**src/rtl/main_control_fsm_pkg.sv**
```systemverilog
// rtl/main_control_fsm_pkg.sv - shared encodings for the multi-cycle MIPS main control unit
//
// Purpose: opcode constants, ALUOp / ALUSrcB / PCSource encodings and the
// 12-state enumeration used by main_control_fsm. The ALUOp encodings are
// shared with the downstream ALU control decoder.
// Ports: none (package).

package main_control_fsm_pkg;

  // Supported opcodes (IR[31:26])
  localparam logic [5:0] OP_RTYPE = 6'b000000;
  localparam logic [5:0] OP_LW    = 6'b100011;
  localparam logic [5:0] OP_SW    = 6'b101011;
  localparam logic [5:0] OP_BEQ   = 6'b000100;
  localparam logic [5:0] OP_J     = 6'b000010;
  localparam logic [5:0] OP_ADDI  = 6'b001000;

  // ALUOp encodings, combined with Func by the ALU control decoder
  localparam logic [2:0] ALUOP_RTYPE = 3'b000;
  localparam logic [2:0] ALUOP_ADD   = 3'b010;
  localparam logic [2:0] ALUOP_SUB   = 3'b110;

  // ALU B-operand select
  localparam logic [1:0] SRCB_REG     = 2'b00;
  localparam logic [1:0] SRCB_FOUR    = 2'b01;
  localparam logic [1:0] SRCB_IMM     = 2'b10;
  localparam logic [1:0] SRCB_IMM_SH2 = 2'b11;

  // PC source select
  localparam logic [1:0] PCSRC_ALU    = 2'b00;
  localparam logic [1:0] PCSRC_ALUOUT = 2'b01;
  localparam logic [1:0] PCSRC_JUMP   = 2'b10;

  // Controller states (4-bit, 12 used)
  localparam logic [3:0] S_FETCH     = 4'd0;
  localparam logic [3:0] S_DECODE    = 4'd1;
  localparam logic [3:0] S_MEM_ADDR  = 4'd2;
  localparam logic [3:0] S_MEM_READ  = 4'd3;
  localparam logic [3:0] S_MEM_WB    = 4'd4;
  localparam logic [3:0] S_MEM_WRITE = 4'd5;
  localparam logic [3:0] S_R_EXEC    = 4'd6;
  localparam logic [3:0] S_R_WB      = 4'd7;
  localparam logic [3:0] S_BRANCH    = 4'd8;
  localparam logic [3:0] S_JUMP      = 4'd9;
  localparam logic [3:0] S_ADDI_EXEC = 4'd10;
  localparam logic [3:0] S_ADDI_WB   = 4'd11;

  // Dispatch target out of DECODE; unsupported opcodes return to FETCH.
  function automatic logic [3:0] decode_dispatch(input logic [5:0] op);
    logic [3:0] nxt;
    case (op)
      OP_LW, OP_SW: nxt = S_MEM_ADDR;
      OP_RTYPE:     nxt = S_R_EXEC;
      OP_BEQ:       nxt = S_BRANCH;
      OP_J:         nxt = S_JUMP;
      OP_ADDI:      nxt = S_ADDI_EXEC;
      default:      nxt = S_FETCH;
    endcase
    return nxt;
  endfunction

  function automatic logic is_supported_op(input logic [5:0] op);
    return (op == OP_RTYPE) || (op == OP_LW) || (op == OP_SW) ||
           (op == OP_BEQ) || (op == OP_J) || (op == OP_ADDI);
  endfunction

endpackage

```
**src/rtl/main_control_fsm_ctrl_retire_counter.sv**
```systemverilog
// rtl/main_control_fsm_ctrl_retire_counter.sv - retired-instruction counter
//
// Purpose: CNT_W-bit up counter with increment enable; wraps modulo 2^CNT_W.
// Ports:
//   clk   in  1      rising-edge clock
//   rst   in  1      asynchronous active-high reset (count -> 0)
//   en    in  1      increment this cycle
//   count out CNT_W  current count

module ctrl_retire_counter #(
  parameter int CNT_W = 32
) (
  input  logic             clk,
  input  logic             rst,
  input  logic             en,
  output logic [CNT_W-1:0] count
);

  always_ff @(posedge clk or posedge rst) begin
    if (rst) begin
      count <= '0;
    end else if (en) begin
      count <= count + 1'b1;
    end
  end

endmodule

```
**src/rtl/main_control_fsm.sv**
```systemverilog
// rtl/main_control_fsm.sv - multi-cycle MIPS main control unit
//
// Purpose: sequences each instruction through fetch, decode, execute,
// memory and writeback, driving all datapath enables and mux selects plus
// the 3-bit ALUOp for the ALU control decoder. Memory states stall on
// MemReady. A retired-instruction counter supports debug.
// Ports:
//   clk, rst                         clock, async active-high reset
//   Op[5:0]                          opcode, sampled in DECODE and MEM_ADDR
//   MemReady                         memory completes current access
//   PCWrite .. ALUSrcA               1-bit datapath controls
//   ALUSrcB[1:0], PCSource[1:0]      mux selects
//   ALUOp[2:0]                       ALU operation class
//   IllegalOp                        pulse on unsupported opcode in DECODE
//   Retire                           pulse on last cycle of a legal instruction
//   InstrCount[CNT_W-1:0]            retired-instruction count

module main_control_fsm
  import main_control_fsm_pkg::*;
#(
  parameter int CNT_W = 32
) (
  input  logic             clk,
  input  logic             rst,
  input  logic [5:0]       Op,
  input  logic             MemReady,
  output logic             PCWrite,
  output logic             PCWriteCond,
  output logic             IorD,
  output logic             MemRead,
  output logic             MemWrite,
  output logic             MemtoReg,
  output logic             IRWrite,
  output logic             RegWrite,
  output logic             RegDst,
  output logic             ALUSrcA,
  output logic [1:0]       ALUSrcB,
  output logic [1:0]       PCSource,
  output logic [2:0]       ALUOp,
  output logic             IllegalOp,
  output logic             Retire,
  output logic [CNT_W-1:0] InstrCount
);

  logic [3:0] state;
  logic [3:0] next_state;

  // Raw (ungated) versions of the enables that must be forced low in reset
  logic pcwrite_raw, pcwritecond_raw, irwrite_raw, memwrite_raw;
  logic regwrite_raw, retire_raw, illegal_raw;

  always_ff @(posedge clk or posedge rst) begin
    if (rst) begin
      state <= S_FETCH;
    end else begin
      state <= next_state;
    end
  end

  always_comb begin
    next_state      = state;
    pcwrite_raw     = 1'b0;
    pcwritecond_raw = 1'b0;
    irwrite_raw     = 1'b0;
    memwrite_raw    = 1'b0;
    regwrite_raw    = 1'b0;
    retire_raw      = 1'b0;
    illegal_raw     = 1'b0;
    IorD            = 1'b0;
    MemRead         = 1'b0;
    MemtoReg        = 1'b0;
    RegDst          = 1'b0;
    ALUSrcA         = 1'b0;
    ALUSrcB         = SRCB_REG;
    PCSource        = PCSRC_ALU;
    ALUOp           = ALUOP_ADD;

    case (state)
      S_FETCH: begin
        MemRead     = 1'b1;
        ALUSrcB     = SRCB_FOUR;
        // PC+4 and IR latch only on the cycle the fetch completes
        irwrite_raw = MemReady;
        pcwrite_raw = MemReady;
        if (MemReady) next_state = S_DECODE;
      end
      S_DECODE: begin
        ALUSrcB     = SRCB_IMM_SH2;
        next_state  = decode_dispatch(Op);
        illegal_raw = !is_supported_op(Op);
      end
      S_MEM_ADDR: begin
        ALUSrcA = 1'b1;
        ALUSrcB = SRCB_IMM;
        // Op should still be lw/sw here; anything else abandons quietly
        if (Op == OP_LW)      next_state = S_MEM_READ;
        else if (Op == OP_SW) next_state = S_MEM_WRITE;
        else                  next_state = S_FETCH;
      end
      S_MEM_READ: begin
        IorD    = 1'b1;
        MemRead = 1'b1;
        if (MemReady) next_state = S_MEM_WB;
      end
      S_MEM_WB: begin
        MemtoReg     = 1'b1;
        regwrite_raw = 1'b1;
        retire_raw   = 1'b1;
        next_state   = S_FETCH;
      end
      S_MEM_WRITE: begin
        IorD         = 1'b1;
        memwrite_raw = 1'b1;
        // sw retires only when the store is accepted
        if (MemReady) begin
          retire_raw = 1'b1;
          next_state = S_FETCH;
        end
      end
      S_R_EXEC: begin
        ALUSrcA    = 1'b1;
        ALUSrcB    = SRCB_REG;
        ALUOp      = ALUOP_RTYPE;
        next_state = S_R_WB;
      end
      S_R_WB: begin
        RegDst       = 1'b1;
        regwrite_raw = 1'b1;
        retire_raw   = 1'b1;
        next_state   = S_FETCH;
      end
      S_BRANCH: begin
        ALUSrcA         = 1'b1;
        ALUOp           = ALUOP_SUB;
        pcwritecond_raw = 1'b1;
        PCSource        = PCSRC_ALUOUT;
        retire_raw      = 1'b1;
        next_state      = S_FETCH;
      end
      S_JUMP: begin
        pcwrite_raw = 1'b1;
        PCSource    = PCSRC_JUMP;
        retire_raw  = 1'b1;
        next_state  = S_FETCH;
      end
      S_ADDI_EXEC: begin
        ALUSrcA    = 1'b1;
        ALUSrcB    = SRCB_IMM;
        next_state = S_ADDI_WB;
      end
      S_ADDI_WB: begin
        regwrite_raw = 1'b1;
        retire_raw   = 1'b1;
        next_state   = S_FETCH;
      end
      default: begin
        next_state = S_FETCH;
      end
    endcase
  end

  // State sits at FETCH during reset, where MemReady would otherwise reach
  // PCWrite/IRWrite combinationally; gate every architectural write here.
  assign PCWrite     = pcwrite_raw     & ~rst;
  assign PCWriteCond = pcwritecond_raw & ~rst;
  assign IRWrite     = irwrite_raw     & ~rst;
  assign MemWrite    = memwrite_raw    & ~rst;
  assign RegWrite    = regwrite_raw    & ~rst;
  assign Retire      = retire_raw      & ~rst;
  assign IllegalOp   = illegal_raw     & ~rst;

  ctrl_retire_counter #(
    .CNT_W (CNT_W)
  ) u_retire_counter (
    .clk   (clk),
    .rst   (rst),
    .en    (Retire),
    .count (InstrCount)
  );

endmodule

```
**config.mk**
```make
export PLATFORM = asap7
export DESIGN_NAME = main_control_fsm
export DESIGN_NICKNAME = d
export VERILOG_FILES = /design/src/rtl/main_control_fsm_pkg.sv /design/src/rtl/main_control_fsm_ctrl_retire_counter.sv /design/src/rtl/main_control_fsm.sv
export SDC_FILE = /design/constraint.sdc
export NUM_CORES = 1
export LEC_CHECK = 0
export BUFFER_PORTS_ARGS = -buffer_cell BUFx3_ASAP7_75t_R
export CORE_ASPECT_RATIO = 1.2
export CORE_MARGIN = 0.75
export CORE_UTILIZATION = 60
export CORNER = WC
export DETAILED_ROUTE_END_ITERATION = 6
export PLACE_DENSITY = 0.87
export SYNTH_ARGS = -nofsm -noshare
export SYNTH_HDL_FRONTEND = slang
export SYNTH_SLANG_ARGS = --single-unit
```
**constraint.sdc**
```tcl
# times in ps, capacitances in fF
create_clock -name clk -period 1520 [get_ports clk]
set_input_delay 304 -clock clk [delete_from_list [all_inputs] [get_ports clk]]
set_output_delay 304 -clock clk [all_outputs]
set_load 1 [all_outputs]
```
==> impl_metrics.env, run 1 <==
export IMPL_finalNonFillerCells=415
export IMPL_synth_area_per_cell_um2=0.136
export IMPL_slowest_delay_ps=130
export IMPL_clkTransAtPathRegs_ps=55
export IMPL_start_util=0.609
export IMPL_tritoncts="done"
export IMPL_relSlewSlack=0.205
export IMPL_tns_ps=0
export IMPL_synth_ff_type="DFFASRHQNx1"
export IMPL_m4WireLength_um=62
export IMPL_r2r_slack_ps=921
export IMPL_cp_max_fo=40
export IMPL_synth_cell_type_count=34
export IMPL_postCtsSetupBuffers=0
export IMPL_worst_setup_path_type="in2out"
export IMPL_yosysTopAreaCellShare=0.381
export IMPL_min_to="u_retire_counter.count[25]"
export IMPL_cp_end_kind="primary output"
export IMPL_irDropWorstVdd_v=0.000529
export IMPL_ctsHoldBuffers=0
export IMPL_fin_nets=361
export IMPL_holdPathStages=1
export IMPL_wl_um=680
export IMPL_place_congestion=0.552
export IMPL_final_cell_mix="58 x BUFx3, 47 x INVx1, 36 x DFFASRHQNx1, 36 x TIEHIx1, 17 x XNOR2x2"
export IMPL_rsz0062_at_grt="false"
export IMPL_maxSlewViolCount=0
export IMPL_synth_area_um2=35.8
export IMPL_drive_gt1_frac=0.357
export IMPL_wl_per_cell_um=1.64
export IMPL_min_path_type="reg2reg"
export IMPL_fmax_ghz=1.13
export IMPL_drtIter0Drc=19
export IMPL_setup_viol=0
export IMPL_dp_hpwl_um=515
export IMPL_wl_m3_um=368
export IMPL_period_minus_slack_ps=883
export IMPL_cpMostUsedCell="BUFx3"
export IMPL_clockRootBuffer="BUFx2"
export IMPL_async_flop_share=1.00
export IMPL_crit_chain="BUFx3, INVx2, BUFx2, AND3x1, BUFx3"
export IMPL_synthTopCellsByArea="DFFASRHQNx1 38%, XNOR2x2 7.6%, XNOR2x1 6.8%"
export IMPL_worstMarginPinSlew_ps=254
export IMPL_drc_errors=0
export IMPL_r2r_start="state[1]"
export IMPL_dr_pass1_iters=3
export IMPL_min_period_over_period=0.581
export IMPL_routed_via_count=2727
export IMPL_status="finished clean"
export IMPL_ant_nets=0
export IMPL_worstPathArrival_ps=579
export IMPL_grtUsageTotal=0.0994
export IMPL_cap_violations=0
export IMPL_setup_worst_path_start_class="input pin"
export IMPL_die_h_um=9.96
export IMPL_ctsResizeCount=0
export IMPL_slowest_stage="BUFx2"
export IMPL_n_fill_cell=326
export IMPL_cp_required_ps=1216
export IMPL_r2r_end="u_retire_counter.count[13]"
export IMPL_grt_first_pass_wirelength_um=1120
export IMPL_cts_path_max_buffers=2
export IMPL_die_area_um2=85.2
export IMPL_area_growth_pct=23.3
export IMPL_grt_pass1_vias=2521
export IMPL_ff2ff_path_depth=7
export IMPL_io_buffers=58
export IMPL_utilization=0.751
export IMPL_cpLargestDelayFamily="buffers and inverters"
export IMPL_ios=60
export IMPL_skew_ps=8.06
export IMPL_antenna_cells=0
export IMPL_p_leak_nw=539
export IMPL_core_um2=58.8
export IMPL_hp_start="u_retire_counter.count[25]"
export IMPL_vias_per_cell=6.57
export IMPL_die_w_um=8.55
export IMPL_finalHoldViolCount=0
export IMPL_m2_length_um=212
export IMPL_clk_latency_ps=79
export IMPL_grt_overflow_total=0
export IMPL_ys_ff_latch=36
export IMPL_path_buf_inv=4
export IMPL_clock_sinks=36
export IMPL_yosysWarnings=1
export IMPL_grt_max_degree=41
export IMPL_final_common_cell="BUFx3"
export IMPL_synthCells=263
export IMPL_rows=31
export IMPL_yosysTopAreaCell="DFFASRHQNx1"
export IMPL_numCtsBuffers=5
export IMPL_cellPowerDensity_nw_per_um2=1600
export IMPL_ys_seq_area_frac=0.381
export IMPL_htree_levels=2
export IMPL_dpl_cell_count=407
-- cell families after synthesis --
kind of cell	after synthesis	synth area share
simple gates	109	0.306
other cells	2	0.00244
flops	36	0.381
compound gates	24	0.0754
buf+inv	61	0.0900
xor+xnor	31	0.145
-- synth_stat cells, types with 6 or more instances --
cell / instances
NAND2x1: 9
BUFx2: 9
AO21x1: 6
OR4x1: 13
NOR2x1: 14
OR5x2: 6
AND2x2: 14
OR3x1: 14
DFFASRHQNx1: 36
XNOR2x2: 17
AND3x1: 15
INVx1: 48
XNOR2x1: 14
-- registers in the layout (all words and copies together) (netlist names) --
signal                  count
state                       4
u_retire_counter.count     32
-- final cells by class --
type | instances | area, um^2 | share of cell area
Multi-Input combinational cell | 164 | 18.8 | 0.427
Inverter | 48 | 2.11 | 0.0479
Clock inverter | 1 | 0.102 | 0.00231
Clock buffer | 7 | 0.773 | 0.0175
Sequential cell | 36 | 13.6 | 0.309
Tap cell | 62 | 1.81 | 0.0410
Tie cell | 37 | 1.62 | 0.0367
Timing Repair Buffer | 60 | 5.22 | 0.118
-- layer usage --
| metal | vias up | part of all wire | GRT usage |
|---|---|---|---|
| M2 | 1465 | 0.31 | 0.194 |
| M1 | 1003 | - | - |
| M5 | 0 | 0.054 | 0.0425 |
| M6 | 0 | 0 | 0 |
| M3 | 211 | 0.54 | 0.221 |
| M4 | 48 | 0.091 | 0.0255 |
| M7 | - | 0 | 0 |
-- stage by stage --
step                      hold slack, ps  instance area (um^2)  setup WS [ps]  power [mW]
after detailed placement            90.9                  43.2            636      0.0560
after CTS                           89.8                  44.1            635      0.0706
after global routing                93.7                  44.1            617      0.0732
after global placement              90.1                  43.2            641      0.0557
after floorplan                     86.7                  37.3            542      0.0483
final                               90.0                  44.1            637      0.0704
-- report_power, final --
group          internal [mW]  leakage [nW]  total (mW)  switching [mW]
Clock                0.00731          15.0      0.0150         0.00767
Sequential            0.0200          89.9      0.0248         0.00469
Combinational         0.0156           434      0.0307          0.0146
Total                 0.0430           539      0.0704          0.0269
-- how the worst max path moves through the flow --
stage                     startpoint        to  slack, ps  depth (start not counted)
after floorplan                  rst    Retire        542                          5
after global placement           rst  MemWrite        641                          5
after detailed placement         rst  MemWrite        636                          5
after CTS                        rst  MemWrite        635                          5
after global routing             rst  MemWrite        617                          5
final                            rst  MemWrite        637                          5
Note: power is estimated with default switching activity, not from simulation.
==> run 2: changes to the inputs <==
--- a/config.mk
+++ b/config.mk
@@ -5,13 +5,14 @@
 export SDC_FILE = /design/constraint.sdc
 export NUM_CORES = 1
 export LEC_CHECK = 0
+export ABC_AREA = 1
 export BUFFER_PORTS_ARGS = -buffer_cell BUFx3_ASAP7_75t_R
 export CORE_ASPECT_RATIO = 1.2
 export CORE_MARGIN = 0.75
-export CORE_UTILIZATION = 60
+export CORE_UTILIZATION = 57
 export CORNER = WC
 export DETAILED_ROUTE_END_ITERATION = 6
-export PLACE_DENSITY = 0.87
+export PLACE_DENSITY = 0.82
 export SYNTH_ARGS = -nofsm -noshare
 export SYNTH_HDL_FRONTEND = slang
 export SYNTH_SLANG_ARGS = --single-unit
==> constraint.sdc (replaced) <==
# times in ps, capacitances in fF
create_clock -name clk -period 860 [get_ports clk]
set_input_delay 172 -clock clk [delete_from_list [all_inputs] [get_ports clk]]
set_output_delay 172 -clock clk [all_outputs]
set_load 1 [all_outputs]
==> impl_metrics.env, run 2 <==
export IMPL_ctsResizeCount=0
export IMPL_final_cell_mix="68 x NOR2x1, 62 x NAND2x1, 59 x INVx1, 58 x BUFx3"
export IMPL_wl_per_cell_um=1.54
export IMPL_ctsHoldBuffers=0
export IMPL_p_leak_nw=555
export IMPL_yosysTopAreaCellShare=0.319
export IMPL_top_register="u_retire_counter.count"
export IMPL_postCtsSetupBuffers=0
export IMPL_synth_cell_type_count=30
export IMPL_min_path_type="reg2reg"
export IMPL_grt_first_pass_wirelength_um=1330
export IMPL_finalHoldViolCount=0
export IMPL_grtUsageTotal=0.0992
export IMPL_clockRootBuffer="BUFx2"
export IMPL_worstMarginPinSlew_ps=210
export IMPL_drive_gt1_frac=0.242
export IMPL_m4WireLength_um=71
export IMPL_rows=34
export IMPL_die_w_um=9.41
export IMPL_ios=60
export IMPL_synth_most_common_cell="NOR2x1"
export IMPL_min_period_over_period=0.763
export IMPL_cellPowerDensity_nw_per_um2=3370
export IMPL_die_h_um=11.0
export IMPL_synthCells=352
export IMPL_r2r_slack_ps=295
export IMPL_place_congestion=0.559
export IMPL_dpl_cell_count=508
export IMPL_cp_required_ps=688
export IMPL_min_to="u_retire_counter.count[26]"
export IMPL_io_buffers=58
export IMPL_area_growth_pct=20.2
export IMPL_cp_max_fo=8
export IMPL_setup_viol=0
export IMPL_tritoncts="done"
export IMPL_grt_max_degree=28
export IMPL_cts_path_max_buffers=2
export IMPL_ant_nets=0
export IMPL_htree_levels=2
export IMPL_m2_length_um=284
export IMPL_synth_common_cells="68 x NOR2x1, 62 x NAND2x1, 59 x INVx1"
export IMPL_r2r_start="state[2]"
export IMPL_die_area_um2=103
export IMPL_dr_pass1_iters=4
export IMPL_irDropWorstVdd_v=0.00119
export IMPL_cp_end_kind="primary output"
export IMPL_postLayoutCellArea_um2=51.4
export IMPL_vias_per_cell=5.94
export IMPL_hp_start="u_retire_counter.count[26]"
export IMPL_maxSlewViolCount=0
export IMPL_relSlewSlack=0.343
export IMPL_cap_violations=0
export IMPL_final_common_cell="NOR2x1"
export IMPL_clk_latency_ps=78
export IMPL_clock_sinks=36
export IMPL_async_flop_share=1.00
export IMPL_wl_um=793
export IMPL_period_minus_slack_ps=657
export IMPL_clkTransAtPathRegs_ps=51
export IMPL_drc_errors=0
export IMPL_place_area_um2=50.8
export IMPL_yosysTopAreaCell="DFFASRHQNx1"
export IMPL_skew_ps=6.87
export IMPL_synth_area_per_cell_um2=0.121
export IMPL_synth_ff_type="DFFASRHQNx1"
export IMPL_start_util=0.591
export IMPL_yosysWarnings=1
export IMPL_antenna_cells=0
export IMPL_tns_ps=0
export IMPL_fin_nets=456
export IMPL_numCtsBuffers=5
export IMPL_worst_setup_path_type="reg2out"
export IMPL_setup_worst_path_start_class="flop"
export IMPL_grt_overflow_total=0
export IMPL_worstPathArrival_ps=485
export IMPL_r2r_end="u_retire_counter.count[30]"
export IMPL_rsz0062_at_grt="false"
export IMPL_largest_reg_flops=32
export IMPL_wl_m3_um=412
export IMPL_status="finished clean"
export IMPL_ff2ff_path_depth=8
export IMPL_finalNonFillerCells=515
export IMPL_reg_largest_list="u_retire_counter.count: 32 flops, state: 4 flops"
export IMPL_fmax_ghz=1.52
export IMPL_routed_via_count=3061
export IMPL_holdPathStages=1
export IMPL_core_um2=72.4
export IMPL_synthTopCellsByArea="DFFASRHQNx1 32%, NOR2x1 14%, NAND2x1 13%"
export IMPL_dp_hpwl_um=657
export IMPL_drtIter0Drc=24
export IMPL_ys_seq_area_frac=0.319
export IMPL_ys_ff_latch=36
export IMPL_synth_area_um2=42.7
export IMPL_grt_pass1_vias=2946
run 2: final cells by class:
class | instances | area [um^2]
clock buffers | 7 | 0.642
fillers | 423 | 21.0
inverters | 65 | 2.99
multi-input cells | 242 | 25.3
flip-flops and latches | 36 | 13.6
well taps | 68 | 1.98
tie cells | 37 | 1.62
repair buffers | 60 | 5.22
run 2: worst max path at each step:
stage,startpoint,end,slack (ps),depth (start not counted)
floorplan,rst,Retire,248,6
global placement,rst,u_retire_counter.count[23],224,7
detailed placement,rst,u_retire_counter.count[23],218,7
CTS,state[2],Retire,204,6
global route,state[2],Retire,180,6
finish,state[2],Retire,203,6
run 2: cell families after synthesis:
family          count (synthesis)  synth area share
buf+inv                        72            0.0870
xor+xnor                       23            0.0880
other cells                     2           0.00205
compound gates                 45             0.117
simple gates                  174             0.387
flops                          36             0.319
run 2: stage by stage:
| step | utilization | setup WS, ps | power (mW) | hold WS, ps |
|---|---|---|---|---|
| 5_1_grt | 0.710 | 180 | 0.180 | 101 |
| 3_5_place_dp | 0.701 | 218 | 0.152 | 98.7 |
| 3_3_place_gp | 0.701 | 224 | 0.151 | 96.2 |
| 4_1_cts | 0.710 | 204 | 0.174 | 97.7 |
| 6_report | 0.710 | 203 | 0.173 | 96.4 |
| 2_1_floorplan | - | 248 | 0.128 | 92.7 |
run 2: report_power, final:
part | total (mW) | switching, mW | internal, mW | leakage (nW)
clock | 0.0220 | 0.0126 | 0.00934 | 9.90
sequential | 0.0585 | 0.0128 | 0.0456 | 88.2
combinational | 0.0926 | 0.0516 | 0.0405 | 457
run 2: worst max-delay path, stage by stage (launching register included):
cell and delay (ps):
DFFASRHQNx1 147, INVx2 40, NAND2x1 46, NOR3x1 35
NOR2x1 52, NAND2x2 44, BUFx3 42
run 2: routing by layer:
layer | part of all wire | global-route usage
M3 | 0.52 | 0.212
M4 | 0.090 | 0.0291
M7 | 0 | 0
M5 | 0.030 | 0.0293
M2 | 0.36 | 0.211
M6 | 0 | 0
==> run 3: changes to the inputs <==
--- a/config.mk
+++ b/config.mk
@@ -5,14 +5,14 @@
 export SDC_FILE = /design/constraint.sdc
 export NUM_CORES = 1
 export LEC_CHECK = 0
-export ABC_AREA = 1
+export ABC_AREA = 0
 export BUFFER_PORTS_ARGS = -buffer_cell BUFx3_ASAP7_75t_R
 export CORE_ASPECT_RATIO = 1.2
 export CORE_MARGIN = 0.75
-export CORE_UTILIZATION = 57
+export CORE_UTILIZATION = 50
 export CORNER = WC
 export DETAILED_ROUTE_END_ITERATION = 6
-export PLACE_DENSITY = 0.82
+export PLACE_DENSITY = 0.78
 export SYNTH_ARGS = -nofsm -noshare
 export SYNTH_HDL_FRONTEND = slang
 export SYNTH_SLANG_ARGS = --single-unit
==> constraint.sdc (replaced) <==
# times in ps, capacitances in fF
create_clock -name clk -period 562 [get_ports clk]
set_input_delay 112.4 -clock clk [delete_from_list [all_inputs] [get_ports clk]]
set_output_delay 112.4 -clock clk [all_outputs]
set_load 1 [all_outputs]
==> impl_metrics.env, run 3 (synthesis results as in run 1) <==
export IMPL_final_cell_mix="59 x BUFx3, 47 x INVx1, 36 x DFFASRHQNx1, 36 x TIEHIx1, 17 x XNOR2x2"
export IMPL_dp_hpwl_um=531
export IMPL_cts_path_max_buffers=2
export IMPL_ant_nets=0
export IMPL_drc_errors=0
export IMPL_routed_via_count=2648
export IMPL_cp_required_ps=450
export IMPL_io_buffers=58
export IMPL_start_util=0.508
export IMPL_utilization=0.637
export IMPL_finalHoldViolCount=0
export IMPL_grtUsageTotal=0.0881
export IMPL_ctsHoldBuffers=0
export IMPL_wl_per_cell_um=1.56
export IMPL_skew_ps=8.97
export IMPL_clk_latency_ps=80
export IMPL_tns_ps=0
export IMPL_status="finished clean"
export IMPL_maxSlewViolCount=0
export IMPL_fmax_ghz=1.86
export IMPL_period_minus_slack_ps=539
export IMPL_min_path_type="in2reg"
export IMPL_ios=60
export IMPL_grt_max_degree=37
export IMPL_irDropWorstVdd_v=0.00113
export IMPL_drive_gt1_frac=0.371
export IMPL_reg_largest_list="u_retire_counter.count: 32 flops, state: 4 flops"
export IMPL_die_h_um=10.8
export IMPL_core_um2=70.4
export IMPL_area_growth_pct=25.2
export IMPL_setup_viol=0
export IMPL_cellPowerDensity_nw_per_um2=4220
export IMPL_worstMarginPinSlew_ps=242
export IMPL_antenna_cells=0
export IMPL_wl_um=670
export IMPL_grt_overflow_total=0
export IMPL_place_congestion=0.569
export IMPL_clockRootBuffer="BUFx2"
export IMPL_drtIter0Drc=43
export IMPL_min_period_over_period=0.959
export IMPL_clkTransAtPathRegs_ps=53
export IMPL_vias_per_cell=6.17
export IMPL_worstPathArrival_ps=426
export IMPL_finalNonFillerCells=429
export IMPL_slowest_delay_ps=110
export IMPL_die_w_um=9.22
export IMPL_crit_chain="OR2x2, OA211x2, NAND3x2, INVx1, BUFx6f, BUFx3"
export IMPL_grt_pass1_vias=2571
export IMPL_holdWs_ps=75.4
export IMPL_tritoncts="done"
export IMPL_worst_setup_path_type="reg2out"
export IMPL_die_area_um2=99.3
export IMPL_clock_sinks=36
export IMPL_rows=34
export IMPL_final_common_cell="BUFx3"
export IMPL_htree_levels=2
export IMPL_cp_max_fo=20
export IMPL_cp_end_kind="primary output"
export IMPL_dr_pass1_iters=4
export IMPL_rsz0062_at_grt="false"
export IMPL_cap_violations=0
export IMPL_p_leak_nw=551
export IMPL_numCtsBuffers=5
export IMPL_relSlewSlack=0.244
export IMPL_top_register="u_retire_counter.count"
export IMPL_grt_first_pass_wirelength_um=1140
export IMPL_largest_reg_flops=32
export IMPL_setup_worst_path_start_class="flop"
export IMPL_fin_nets=369
export IMPL_dpl_cell_count=420
export IMPL_slowest_stage="DFFASRHQNx1"
[run 3: cell types whose count changed in the layout (fill, tap and decap cells not counted), sizes merged, moves of 7 or more]
cell,before,now
OR3,5,14
XNOR2,1,31
OR5,0,9
OR4,1,18
XOR2,22,0
NOR2,69,15
AOI21,12,5
NAND3,9,1
OAI21,16,2
BUF,67,74
INV,65,50
NAND2,64,9
[run 3: final timing paths]
path                       slack, ps                  startpoint  depth (start not counted)                         end
hold / removal                    75                    MemReady                          3                    state[0]
max in group asynchronous        373                         rst                          3  u_retire_counter.count[29]
setup / recovery                  23                    state[3]                          6                      Retire
hold reg to reg                   89  u_retire_counter.count[29]                          1  u_retire_counter.count[29]
min in group asynchronous        123                         rst                          3                    state[0]
setup reg to reg                  61   u_retire_counter.count[0]                          5  u_retire_counter.count[18]
[run 3: routing by layer]
metal / GRT usage / vias up / wire length, um
M3: 0.201 / 151 / 371
M7: 0 / - / 0
M4: 0.0257 / 34 / 51
M1: - / 1020 / -
M5: 0.0313 / 0 / 25
M2: 0.170 / 1443 / 222
M6: 0 / 0 / 0
[run 3: cell type report]
| cell class | instances | area (um^2) |
|---|---|---|
| sequential | 36 | 13.6 |
| clock inverter | 2 | 0.160 |
| inverter | 48 | 2.11 |
| timing repair buffer | 68 | 5.89 |
| tie | 37 | 1.62 |
| tap | 68 | 1.98 |
| multi-input combinational | 164 | 18.8 |
| fill | 398 | 25.6 |
| clock buffer | 6 | 0.569 |
[run 3: power by group]
part | internal (mW) | total (mW) | leakage (nW) | switching, mW
clock | 0.0143 | 0.0349 | 11.4 | 0.0206
combinational | 0.0459 | 0.0939 | 450 | 0.0476
sequential | 0.0541 | 0.0602 | 89.9 | 0.00603
total | 0.114 | 0.189 | 551 | 0.0742
[run 3: timing repair]
| item | in CTS | in global routing |
|---|---|---|
| gates resized for setup | 0 | 4 |
| endpoints found under the setup margin | 0 | 2 |
| setup buffers | 0 | 1 |
[run 3: metrics by stage]
| step | cell area (um^2) | total power, mW | worst slack (ps) |
|---|---|---|---|
| global route | 44.8 | 0.197 | 5.02 |
| floorplan | 37.3 | 0.130 | 52.4 |
| detailed placement | 43.9 | 0.154 | 68.3 |
| finish | 44.8 | 0.189 | 23.2 |
| CTS | 44.7 | 0.188 | 6.12 |
| global placement | 43.9 | 0.153 | 73.3 |
[run 3: worst max-delay path, delay by kind of cell (launching register included)]
kind / cells / cell delay (ps)
compound gates: 1 / 63
buf+inv: 3 / 94
flops: 1 / 110
simple gates: 2 / 75
